===== src/rtl/intt_gs_butterfly.sv =====
// Inverse-NTT Gentleman-Sande butterfly: xout = (x+y) mod P, yout = ((x-y)*w) mod P, Barrett-reduced.
// Five stages, or six with INTT_SCALE_EN (halves both results mod P); output backpressure stalls the whole pipe.
module intt_gs_butterfly #(
    parameter int DW = 12,
    parameter int P  = 3329,
    parameter int MU = 5039
) (
    input  logic          clk,
    input  logic          rst_n,
    input  logic          in_valid,
    output logic          in_ready,
    input  logic [DW-1:0] xin,
    input  logic [DW-1:0] yin,
    input  logic [DW-1:0] wr,
    output logic          out_valid,
    input  logic          out_ready,
    output logic [DW-1:0] xout,
    output logic [DW-1:0] yout,
    output logic          busy
);
    localparam int MW = $clog2(MU + 1);
    localparam int TW = DW + 1 + MW;
    localparam logic [DW-1:0] P_D  = DW'(P);
    localparam logic [DW:0]   P_D1 = (DW+1)'(P);
    localparam logic [DW+1:0] P_D2 = (DW+2)'(P);
    localparam logic [TW-1:0] P_T  = TW'(P);
    localparam logic [TW-1:0] MU_T = TW'(MU);

    logic stall, en, accept;
    assign stall    = out_valid & ~out_ready;
    assign en       = ~stall;
    assign in_ready = ~stall;
    assign accept   = in_valid & in_ready;

    // S1: modular sum and difference of the inputs
    logic [DW:0]   sum_w, dif_w;
    logic [DW-1:0] s_c, d_c;
    assign sum_w = {1'b0, xin} + {1'b0, yin};
    assign dif_w = {1'b0, xin} - {1'b0, yin} + P_D1;
    assign s_c   = DW'((sum_w >= P_D1) ? sum_w - P_D1 : sum_w);
    assign d_c   = DW'((dif_w >= P_D1) ? dif_w - P_D1 : dif_w);

    logic          v1, v2, v3, v4, v5;
    logic [DW-1:0] s1, d1, w1, s2, s3, s4, x5, y5;
    logic [2*DW-1:0] z2;
    logic [DW+1:0] z3, r0_4;
    logic [TW-1:0] t3;

    // z only matters mod 2^(DW+2) once the quotient estimate is formed
    logic [2*DW-1:0] z_c;
    logic [TW-1:0]   t_c;
    logic [DW+1:0]   r0_c, r1_c;
    logic [DW-1:0]   r_c;
    assign z_c  = {{DW{1'b0}}, d1} * {{DW{1'b0}}, w1};
    assign t_c  = {{MW{1'b0}}, z2[2*DW-1:DW-1]} * MU_T;
    assign r0_c = z3 - (DW+2)'((t3 >> (DW + 1)) * P_T);
    assign r1_c = (r0_4 >= P_D2) ? r0_4 - P_D2 : r0_4;
    assign r_c  = DW'((r1_c >= P_D2) ? r1_c - P_D2 : r1_c);

    always_ff @(posedge clk or negedge rst_n) begin
        if (!rst_n) begin
            {v1, v2, v3, v4, v5} <= '0;
            s1 <= '0; d1 <= '0; w1 <= '0;
            s2 <= '0; z2 <= '0;
            s3 <= '0; z3 <= '0; t3 <= '0;
            s4 <= '0; r0_4 <= '0;
            x5 <= '0; y5 <= '0;
        end else if (en) begin
            v1 <= accept;
            s1 <= s_c;
            d1 <= d_c;
            w1 <= wr;
            v2 <= v1;
            s2 <= s1;
            z2 <= z_c;
            v3 <= v2;
            s3 <= s2;
            z3 <= z2[DW+1:0];
            t3 <= t_c;
            v4 <= v3;
            s4 <= s3;
            r0_4 <= r0_c;
            v5 <= v4;
            x5 <= s4;
            y5 <= r_c;
        end
    end

`ifdef INTT_SCALE_EN
    function automatic logic [DW-1:0] half_mod(input logic [DW-1:0] v);
        logic [DW:0] h;
        h = {1'b0, v} + (v[0] ? {1'b0, P_D} : '0);
        return DW'(h >> 1);
    endfunction

    logic          v6;
    logic [DW-1:0] x6, y6;
    always_ff @(posedge clk or negedge rst_n) begin
        if (!rst_n) begin
            v6 <= 1'b0;
            x6 <= '0;
            y6 <= '0;
        end else if (en) begin
            v6 <= v5;
            x6 <= half_mod(x5);
            y6 <= half_mod(y5);
        end
    end
    assign out_valid = v6;
    assign xout      = x6;
    assign yout      = y6;
    assign busy      = v1 | v2 | v3 | v4 | v5 | v6;
`else
    assign out_valid = v5;
    assign xout      = x5;
    assign yout      = y5;
    assign busy      = v1 | v2 | v3 | v4 | v5;
`endif
endmodule


===== config.mk =====
export PLATFORM = ihp-sg13g2
export DESIGN_NAME = intt_gs_butterfly
export DESIGN_NICKNAME = d
export VERILOG_FILES = /design/src/rtl/intt_gs_butterfly.sv
export SDC_FILE = /design/constraint.sdc
export NUM_CORES = 1
export LEC_CHECK = 0
export BUFFER_PORTS_ARGS = -buffer_cell sg13g2_buf_4
export CAP_MARGIN = 25
export CORE_MARGIN = 20
export CORE_UTILIZATION = 66
export DETAILED_ROUTE_END_ITERATION = 8
export PLACE_DENSITY_LB_ADDON = 0.08
export SLEW_MARGIN = 20
export SYNTH_ARGS = -nofsm -noshare
export SYNTH_HDL_FRONTEND = slang
export SYNTH_SLANG_ARGS = --single-unit

===== constraint.sdc =====
create_clock -name clk -period 3.6 [get_ports clk]
set_input_delay 0 -clock clk [delete_from_list [all_inputs] [get_ports clk]]
set_output_delay 0 -clock clk [all_outputs]
set_load 0.01 [all_outputs]

==> results of run 1 <==
-- worst paths after layout --
| check | startpoint | to | slack, ns | cells after the start |
|---|---|---|---|---|
| worst max-delay path | z2[16]$_DFFE_PN0N_ | t3[24]$_DFFE_PN0N_ | 0.15 | 25 |
| worst min-delay path | xin[8] | s1[8]$_DFFE_PN0N_ | 0.04 | 4 |
| worst max register to register | z2[16]$_DFFE_PN0N_ | t3[24]$_DFFE_PN0N_ | 0.15 | 25 |
| worst min register to register | z2[1]$_DFFE_PN0N_ | z2[1]$_DFFE_PN0N_ | 0.28 | 2 |
| max in group asynchronous | rst_n | yout[10]$_DFFE_PN0N_ | 2.34 | 6 |
| min in group asynchronous | rst_n | w1[4]$_DFFE_PN0N_ | 0.23 | 2 |
-- cells in the final DEF, fill, tap and decap left out, types with 3 or more instances in the layout --
cell           instances
dfrbpq_1             146
nor3_1                70
buf_16                16
inv_1                105
mux2_1                95
buf_1                326
or4_1                  5
xor2_1               114
nand2_2               10
buf_8                 38
buf_4                 82
o21ai_1              335
and2_1                82
or2_1                 65
nor4_2                 8
dlygate4sd3_1         23
a22oi_1               84
nand3b_1              25
nor4_1                18
and4_1                 3
nor2b_1               81
a21oi_1              261
a21oi_2               10
nor2b_2                8
and3_1                13
a221oi_1              61
nand3_1               71
dfrbpq_2              20
nor2_1               299
nand4_1               46
a21o_1                46
or3_1                 24
buf_2                 66
nand2b_1             101
xnor2_1              347
nor2_2                 9
nand2_1              389
-- cells by family after synthesis --
family	synth area share, %
buffers and inverters	10.9
flip-flops	20.2
XOR/XNOR	16.7
multiplexers	4.29
AO/OA/AOI/OAI	19.8
AND/OR/NAND/NOR	28.2
-- area by class of cell --
cell class	count	area share, %
inverters	101	1.30
flip-flops and latches	166	19.1
clock inverters	6	0.0764
multi-input cells	2689	65.1
repair buffers	502	10.9
clock buffers	49	3.52
-- critical path: stages (launching register included) --
cell and delay (ns):
dfrbpq_2 0.22, buf_4 0.13, buf_2 0.11, xor2_1 0.16, xnor2_1 0.13, xnor2_1 0.12
buf_2 0.13, a21oi_1 0.09, o21ai_1 0.15, nand4_1 0.15, xnor2_1 0.14, buf_2 0.10
nand2_1 0.06, and2_1 0.12, nand4_1 0.15, a22oi_1 0.19, nand3b_1 0.12, nand3_1 0.16
nor2b_2 0.13, o21ai_1 0.10, a221oi_1 0.10, buf_2 0.12, o21ai_1 0.11, a22oi_1 0.10
xnor2_1 0.13, a21oi_1 0.09
-- metal layers --
metal	wire length [um]	part of all wire, %	vias up	GRT usage (%)
Metal5	97	0.12	-	0
Metal4	6050	7.5	11	0.931
Metal3	33100	41	1057	18.6
Metal2	41400	51	10400	31.1
Metal1	-	-	11600	-
-- timing repair --
item	CTS	global route
setup buffers	2	110
hold endpoints to repair	24	0
pin swaps	2	96
hold buffers	23	0
setup endpoints to repair	2	20
gates resized for setup	2	104
-- sequential cells by signal, indices dropped and copies added (netlist names) --
register,cells
z3,14
d1,12
s2,12
v1,1
out_valid,1
s1,12
z2,24
s4,12
v4,1
v2,1
w1,12
r0_4,14
v3,1
t3,13
s3,12
yout,12
xout,12
-- cells in the mapped netlist (84+ instances only) --
master    count
nand2_1     393
mux2_1       95
nor2_1      304
xor2_1      114
xnor2_1     347
buf_1       213
nand2b_1    102
dfrbpq_1    166
nor2b_1      88
inv_1        99
a22oi_1      84
a21oi_1     265
o21ai_1     335
-- per-stage QoR --
stage	TNS, ns	area, um2	setup WS (ns)	util, %	hold slack (ns)
global placement	0	39600	0.141	66.5	0.161
floorplan	0	40200	0.604	-	0.0956
CTS	0	41500	0.0241	69.7	0.00692
detailed placement	0	39600	0.00262	66.5	0.166
finish	0	42700	0.151	71.7	0.0404
global route	-0.418	42700	-0.101	71.7	0.0476
==> impl_metrics.ini, run 1 <==
[timing]
rsz0062_at_grt = true
period_minus_slack_ns = 3.45
slew_headroom_pct = 85.1
skew_ns = 0.0157
period_share_pct = 95.8
setup_violations = 0
drv_fanout = 1
slew_viol_final = 0
final_hold_viol_count = 0
fmax_ghz = 0.290
worstMarginPinSlew_ns = 0.374

[drt]
initialDrtViolationCount = 1682
dr.pass1.iters = 4
via_count = 23100
via_per_inst = 6.57
antenna_left = 0
drc = 0
wl_per_cell_um = 23.0
routed_wirelength_um = 80700

[cts]
cts_buffer_depth = 3
cts_sinks = 166
cts_root_buf = buf_8
cts.reportedPaths.clkPinSlew_ns = 0.03
cts_tree = done
numCtsBuffers = 49
clock_latency_ns = 0.38
htreeDepth = 5

[global_routing]
overflow = 0
grt_pass1_wl_um = 127000
grt_max_degree = 17
antenna_found_initial = 0
grtUsageTotal_pct = 12.3
first_global_vias = 21200

[floorplanning]
well_tap_count = 0
die_area_um2 = 82200
core_um2 = 59600
io_pins = 67
num_rows = 64
initial_core_util_pct = 67.4
die_w_um = 287
die_h_um = 287

[setup_path]
crit_arrival_ns = 3.68
crit_required_ns = 3.83
cp-end-kind = flip-flop
critPathMaxFanout = 8
start_kind = flip-flop
worstSetupPathType = flip-flop to flip-flop

[synthesis]
synth_top_area_share_pct = 20.2
netlist_instances = 3310
synth-main-ff-cell = dfrbpq_1
netlist_area_um2 = 40200
syn_avg_cell_area_um2 = 12.1
synth_seq_area_share_pct = 20.2
yosys-top-cells-area = dfrbpq_1 20%, xnor2_1 13%, o21ai_1 7.6%, nand2_1 7.1%, a21oi_1 6.0%
syn_nets = 3350
ys_warn_count = 1
synth_cell_types = 39
ys_ff_latch = 166
yosysTopAreaCell = dfrbpq_1

[layout]
drive_gt1_share_pct = 7.91
seqCellArea_um2 = 8170
area_delta_synth_final_pct = 6.36
finalNetCount = 3549
multiInputGateArea_um2 = 27800
n_fill_cell = 2968
fin_cells = 3513
n_antenna_cell = 0

[job]
maxCapViolations = 0

[min_path]
hold_path.class = input port to flip-flop

[placed_design]
dp_cells = 3323
hpwl_um = 63800
port_buffers = 66
place.gp.congestion = 0.538

[outcome]
violations = max-fanout violations
outcome = finished with violations
Power of run 1 is not shown: default switching activity piles up to over one toggle a cycle in this logic, so the estimate is an artifact.
==> run 2: changes to the inputs <==
--- a/config.mk
+++ b/config.mk
@@ -5,11 +5,11 @@
 export SDC_FILE = /design/constraint.sdc
 export NUM_CORES = 1
 export LEC_CHECK = 0
-export BUFFER_PORTS_ARGS = -buffer_cell sg13g2_buf_4
 export CAP_MARGIN = 25
 export CORE_MARGIN = 20
-export CORE_UTILIZATION = 66
+export CORE_UTILIZATION = 67
 export DETAILED_ROUTE_END_ITERATION = 8
+export DONT_BUFFER_PORTS = 1
 export PLACE_DENSITY_LB_ADDON = 0.08
 export SLEW_MARGIN = 20
 export SYNTH_ARGS = -nofsm -noshare
==> run 2 against run 1 <==
The flow finishes with violations (negative hold slack, max-fanout violations). Critical path type unchanged. Non-clock buffer count is 34 lower. Fmax is 0.21% lower. Global-route usage is 0.28 points higher. Clock skew is 0.00085 ns lower. Sequential share of layout area is 0.20 points higher. Die area is 1.3% lower. First-iteration DRC count is 9.4% lower. Worst setup slack worse by 0.0074 ns. Critical endpoint is now t3[19]$_DFFE_PN0N_. Register-to-register slack hardly changed. Design area is 1.2% lower.
==> impl_metrics.ini, run 2 (synthesized netlist as in run 1, its figures left out) <==
[layout]
drive_gt1_share_pct = 6.01
finalNetCount = 3515
top_regs = z2 (24), r0_4 (14), z3 (14)
n_antenna_cell = 0
area_delta_synth_final_pct = 5.10
final_cell_mix = 388 x nand2_1, 347 x xnor2_1, 335 x o21ai_1
largest_register_ffs = 24
final_common_cell = nand2_1
top_register = z2

[drt]
wl_metal3_um = 34100
drc = 0
routed_wirelength_um = 82400
wl_per_cell_um = 23.7
via_count = 23100
metal2_length_um = 42400
top_layer = Metal5
dr.pass1.iters = 5
antenna_left = 0
routed-wl-metal4_um = 5800
via_per_inst = 6.63
initialDrtViolationCount = 1524

[global_routing]
grtUsageTotal_pct = 12.6
first_global_vias = 21000
grt_pass1_wl_um = 128000
antenna_found_initial = 0
grt_max_degree = 146
overflow = 0

[floorplanning]
core_um2 = 59100
io_pins = 67
die_w_um = 285
initial_core_util_pct = 68.0
die_h_um = 285
die_area_um2 = 81100
num_rows = 64
well_tap_count = 0

[setup_path]
crit_arrival_ns = 3.71
rr_worst_depth = 26
endpoint = t3[19]$_DFFE_PN0N_
timing.rr.start = z2[19]$_DFFE_PN0N_
cp-end-kind = flip-flop
critPathMaxFanout = 8
start_kind = flip-flop
rr_endpoint = t3[19]$_DFFE_PN0N_
crit_start = z2[19]$_DFFE_PN0N_
crit_required_ns = 3.85
worstSetupPathType = flip-flop to flip-flop
r2r_slack_ns = 0.14

[timing]
fin_hold_ws_ns = -0.205
slew_viol_final = 0
fmax_ghz = 0.289
setup_violations = 0
final_hold_viol_count = 140
drv_fanout = 1
slew_headroom_pct = 86.8
worstMarginPinSlew_ns = 0.331
skew_ns = 0.0148
period_minus_slack_ns = 3.46
period_share_pct = 96.0
tns_ns = 0

[cts]
htreeDepth = 5
cts.reportedPaths.clkPinSlew_ns = 0.03
cts_buffer_depth = 3
cts_sinks = 166
cts_root_buf = buf_8
cts_tree = done
numCtsBuffers = 49
clock_latency_ns = 0.38

[placed_design]
port_buffers = 0
place.gp.congestion = 0.533
hpwl_um = 62300

[outcome]
outcome = finished with violations
violations = negative hold slack, max-fanout violations

[min_path]
hold_path.class = input port to async pin

[job]
maxCapViolations = 0
-- run 2: changes by cell type in the layout (fill, tap and decap cells not counted), sizes merged --
cell | previous run | this run
buf | 528 | 469
dlygate4sd3 | 23 | 48
-- run 2: what timing repair did --
action / CTS / global route
endpoints found under the setup margin: 1 / 21
resized for setup: 0 / 98
hold endpoints to repair: 48 / 0
setup buffers: 3 / 140
hold buffers: 48 / 0
gates cloned: 0 / 0
pin swaps: 2 / 102
-- run 2: how the worst min path moves through the flow --
stage | from | end | slack (ns) | depth (start not counted)
after floorplan | rst_n | d1[0]$_DFFE_PN0N_ | 0.1 | 0
after global placement | wr[1] | w1[1]$_DFFE_PN0N_ | 0.1 | 2
after detailed placement | wr[0] | w1[0]$_DFFE_PN0N_ | 0.10 | 2
after CTS | xin[1] | d1[1]$_DFFE_PN0N_ | 0.002 | 4
after global routing | yin[0] | s1[1]$_DFFE_PN0N_ | 0.03 | 4
final | rst_n | w1[2]$_DFFE_PN0N_ | -0.20 | 0
-- run 2: layer usage --
metal / vias up / track usage, %
Metal1: 11500 / -
Metal2: 10500 / 32.3
Metal3: 1046 / 19.0
Metal4: 10 / 0.560
Metal5: - / 0
-- run 2: worst max-delay path, cell delays in order, from the launching register on --
cell	delay (ns)
dfrbpq_1	0.20
buf_4	0.13
buf_4	0.12
nor2b_1	0.05
a22oi_1	0.13
nand3_1	0.25
buf_1	0.14
a21oi_1	0.10
nor4_2	0.07
nor4_2	0.17
xnor2_1	0.11
buf_2	0.10
buf_1	0.07
nand3b_1	0.04
nand3b_1	0.16
a22oi_1	0.16
a21o_2	0.12
nand3_1	0.13
a21oi_2	0.13
o21ai_1	0.11
a221oi_1	0.25
buf_1	0.13
nand2_1	0.08
nand2_1	0.07
a21oi_1	0.09
xnor2_1	0.15
a21oi_1	0.09
-- run 2: area by class of cell --
class                      count  area [um2]
multi-input combinational   2689       27800
fill                        2933       16900
sequential                   166        8160
clock buffer                  49        1500
clock inverter                 6        32.7
inverter                     101         557
timing repair buffer         468        4140
-- run 2: through the flow --
step / area, um2 / hold slack [ns] / instances / utilization, % / setup WS (ns)
floorplan: 40200 / 0.0956 / 3310 / - / 0.604
global placement: 38400 / 0.0967 / 3230 / 65.0 / 0.149
detailed placement: 38400 / 0.104 / 3230 / 65.0 / 0.0245
CTS: 40800 / 0.00189 / 3336 / 69.0 / 0.0154
global route: 42200 / 0.0337 / 3479 / 71.4 / -0.0709
finish: 42200 / -0.205 / 3479 / 71.4 / 0.144
Power of run 2 is left out for the same reason.
==> run 3: changes to the inputs <==
--- a/config.mk
+++ b/config.mk
@@ -5,9 +5,10 @@
 export SDC_FILE = /design/constraint.sdc
 export NUM_CORES = 1
 export LEC_CHECK = 0
+export ABC_AREA = 1
 export CAP_MARGIN = 25
 export CORE_MARGIN = 20
-export CORE_UTILIZATION = 67
+export CORE_UTILIZATION = 66
 export DETAILED_ROUTE_END_ITERATION = 8
 export DONT_BUFFER_PORTS = 1
 export PLACE_DENSITY_LB_ADDON = 0.08
==> run 3 against run 2 <==
The flow still finishes with violations (negative hold slack, max-fanout violations). Critical path depth unchanged. Sequential share of layout area is 4.9 points higher. Wire length down 33%. Design area decreased by 21%. Die area fell by 15%. Clock skew fell by 0.0050 ns. Largest cell class unchanged.
==> impl_metrics.ini, run 3 <==
[outcome]
outcome = finished with violations
violations = negative hold slack, max-fanout violations

[cts]
cts_tree = done
cts.reportedPaths.clkPinSlew_ns = 0.04
clock_latency_ns = 0.37
cts_root_buf = buf_8
cts_sinks = 166
cts_buffer_depth = 3
numCtsBuffers = 49
htreeDepth = 5
cts_resized = 0

[synthesis]
syn_avg_cell_area_um2 = 12.2
synth.most_common_cell = nand2_1
ys_warn_count = 1
synth_mux_area_share_pct = 3.16
yosys-top-cells-area = dfrbpq_1 25%, xnor2_1 13%, nand2_1 11%, xor2_1 6.7%, nor2_1 5.6%
netlist_instances = 2689
syn_nets = 2729
yosysTopAreaCell = dfrbpq_1
synth-main-ff-cell = dfrbpq_1
synth_seq_area_share_pct = 24.9
ys_ff_latch = 166
synth-simple-area-share_pct = 30.6
synth-compound-area-share_pct = 10.7
netlist_area_um2 = 32700
synth_cell_types = 38
synth_common_cells = 515 x nand2_1, 299 x xnor2_1, 294 x inv_1
synth_top_area_share_pct = 24.9
synthXorXnorAreaFrac_pct = 20.0
synth_comb_area_leader = simple AND/OR/NAND/NOR gates

[layout]
final_area_um2 = 33600
final_common_cell = nand2_1
drive_gt1_share_pct = 6.50
top_register = z2
final_cell_mix = 515 x nand2_1, 300 x inv_1, 299 x xnor2_1
largest_register_ffs = 24
utilization_pct = 68.9
finalNetCount = 2774
n_antenna_cell = 0
top_regs = z2 (24), r0_4 (14), z3 (14)
area_delta_synth_final_pct = 2.65

[timing]
drv_fanout = 1
fmax_ghz = 0.323
rsz0062_at_grt = false
skew_ns = 0.00988
tns_ns = 0
setup_violations = 0
slew_viol_final = 0
slew_headroom_pct = 88.3
worstMarginPinSlew_ns = 0.293
fin_hold_ws_ns = -0.189
period_share_pct = 86.1
final_hold_viol_count = 166
period_minus_slack_ns = 3.10

[floorplanning]
die_area_um2 = 68900
die_h_um = 263
die_w_um = 263
io_pins = 67
well_tap_count = 0
num_rows = 58
initial_core_util_pct = 67.1
core_um2 = 48700

[setup_path]
path_delay_family = simple AND/OR/NAND/NOR gates
cp-end-kind = flip-flop
crit_buf_inv = 3
start_kind = flip-flop
worstSetupPathType = flip-flop to flip-flop
critPathMaxFanout = 8
crit_arrival_ns = 3.34
crit_required_ns = 3.84
cp_slowest_stage_delay_ns = 0.21
r2r_slack_ns = 0.50
crit_path_top_delay_cell = dfrbpq_1

[job]
maxCapViolations = 0

[min_path]
hold_path.class = input port to async pin

[drt]
routed_wirelength_um = 55500
metal2_length_um = 30600
via_count = 15900
dr.pass1.iters = 5
antenna_left = 0
wl_metal3_um = 22700
drc = 0
wl_per_cell_um = 20.3
routed-wl-metal4_um = 2200
via_per_inst = 5.80
initialDrtViolationCount = 775

[global_routing]
grt_use_metal2_pct = 27.9
grt_pass1_wl_um = 91600
grtUsageTotal_pct = 10.7
metal3_usage_pct = 15.9
gr-usage-metal4_pct = 0.277
grt-busiest-layer = Metal2
antenna_found_initial = 0
grt_max_degree = 167
overflow = 0
first_global_vias = 15400

[placed_design]
placed_area_um2 = 31500
port_buffers = 0
hpwl_um = 44400
place.gp.congestion = 0.490
[run 3: changes by cell type in the layout (fill, tap and decap cells not counted), moves of 48 or more]
cell      before  now
buf_1        333   71
inv_1        103  300
a221oi_1      61    1
buf_2         68    5
o21ai_1      335  112
xnor2_1      347  299
or2_1         66   10
nand2_1      388  515
a22oi_1       84   27
nand2_2       11   74
a21oi_1      261  195
[run 3: repair_timing]
item	CTS	global route
hold buffers	30	0
setup endpoints to repair	0	0
setup buffers	0	0
endpoints found under the hold margin	26	0
[run 3: logic make-up (layout without fill, tap and decap cells)]
group,count (synthesis),in the layout
AND/OR/NAND/NOR,1226,1226
XOR/XNOR,451,451
AO/OA/AOI/OAI,366,366
buffers and inverters,423,472
multiplexers,57,57
flip-flops,166,166
[run 3: per-layer routing]
| layer | up-vias | part of all wire, % |
|---|---|---|
| Metal5 | - | 0 |
| Metal4 | 0 | 4.0 |
| Metal1 | 8576 | - |
| Metal2 | 6952 | 55 |
| Metal3 | 351 | 41 |
[run 3: path summary, 6_finish.rpt]
kind                       cells past startpoint               from            endpoint
min in group clk                               6             yin[5]   s1[6]$_DFFE_PN0N_
hold reg to reg                                2  s2[9]$_DFFE_PN0N_   s2[9]$_DFFE_PN0N_
hold / removal                                 0              rst_n  d1[11]$_DFFE_PN0N_
setup / recovery                              26  d1[3]$_DFFE_PN0N_  z2[23]$_DFFE_PN0N_
setup reg to reg                              26  d1[3]$_DFFE_PN0N_  z2[23]$_DFFE_PN0N_
max in group asynchronous                      0              rst_n   w1[2]$_DFFE_PN0N_
[run 3: metrics by stage]
| stage | worst slack (ns) | hold slack, ns | std cells |
|---|---|---|---|
| floorplan | 1.04 | 0.0970 | 2689 |
| global placement | 0.616 | 0.118 | 2653 |
| detailed placement | 0.521 | 0.121 | 2653 |
| CTS | 0.501 | 0.00832 | 2738 |
| global route | 0.152 | 0.0295 | 2738 |
| finish | 0.500 | -0.189 | 2738 |
[run 3: layout make-up]
type | instances | area (um2)
multi-input cells | 2100 | 21100
fillers | 2495 | 15200
flip-flops and latches | 166 | 8130
inverters | 311 | 1750
clock buffers | 49 | 1500
repair buffers | 106 | 1050
clock inverters | 6 | 32.7
Power of run 3 is left out for the same reason.
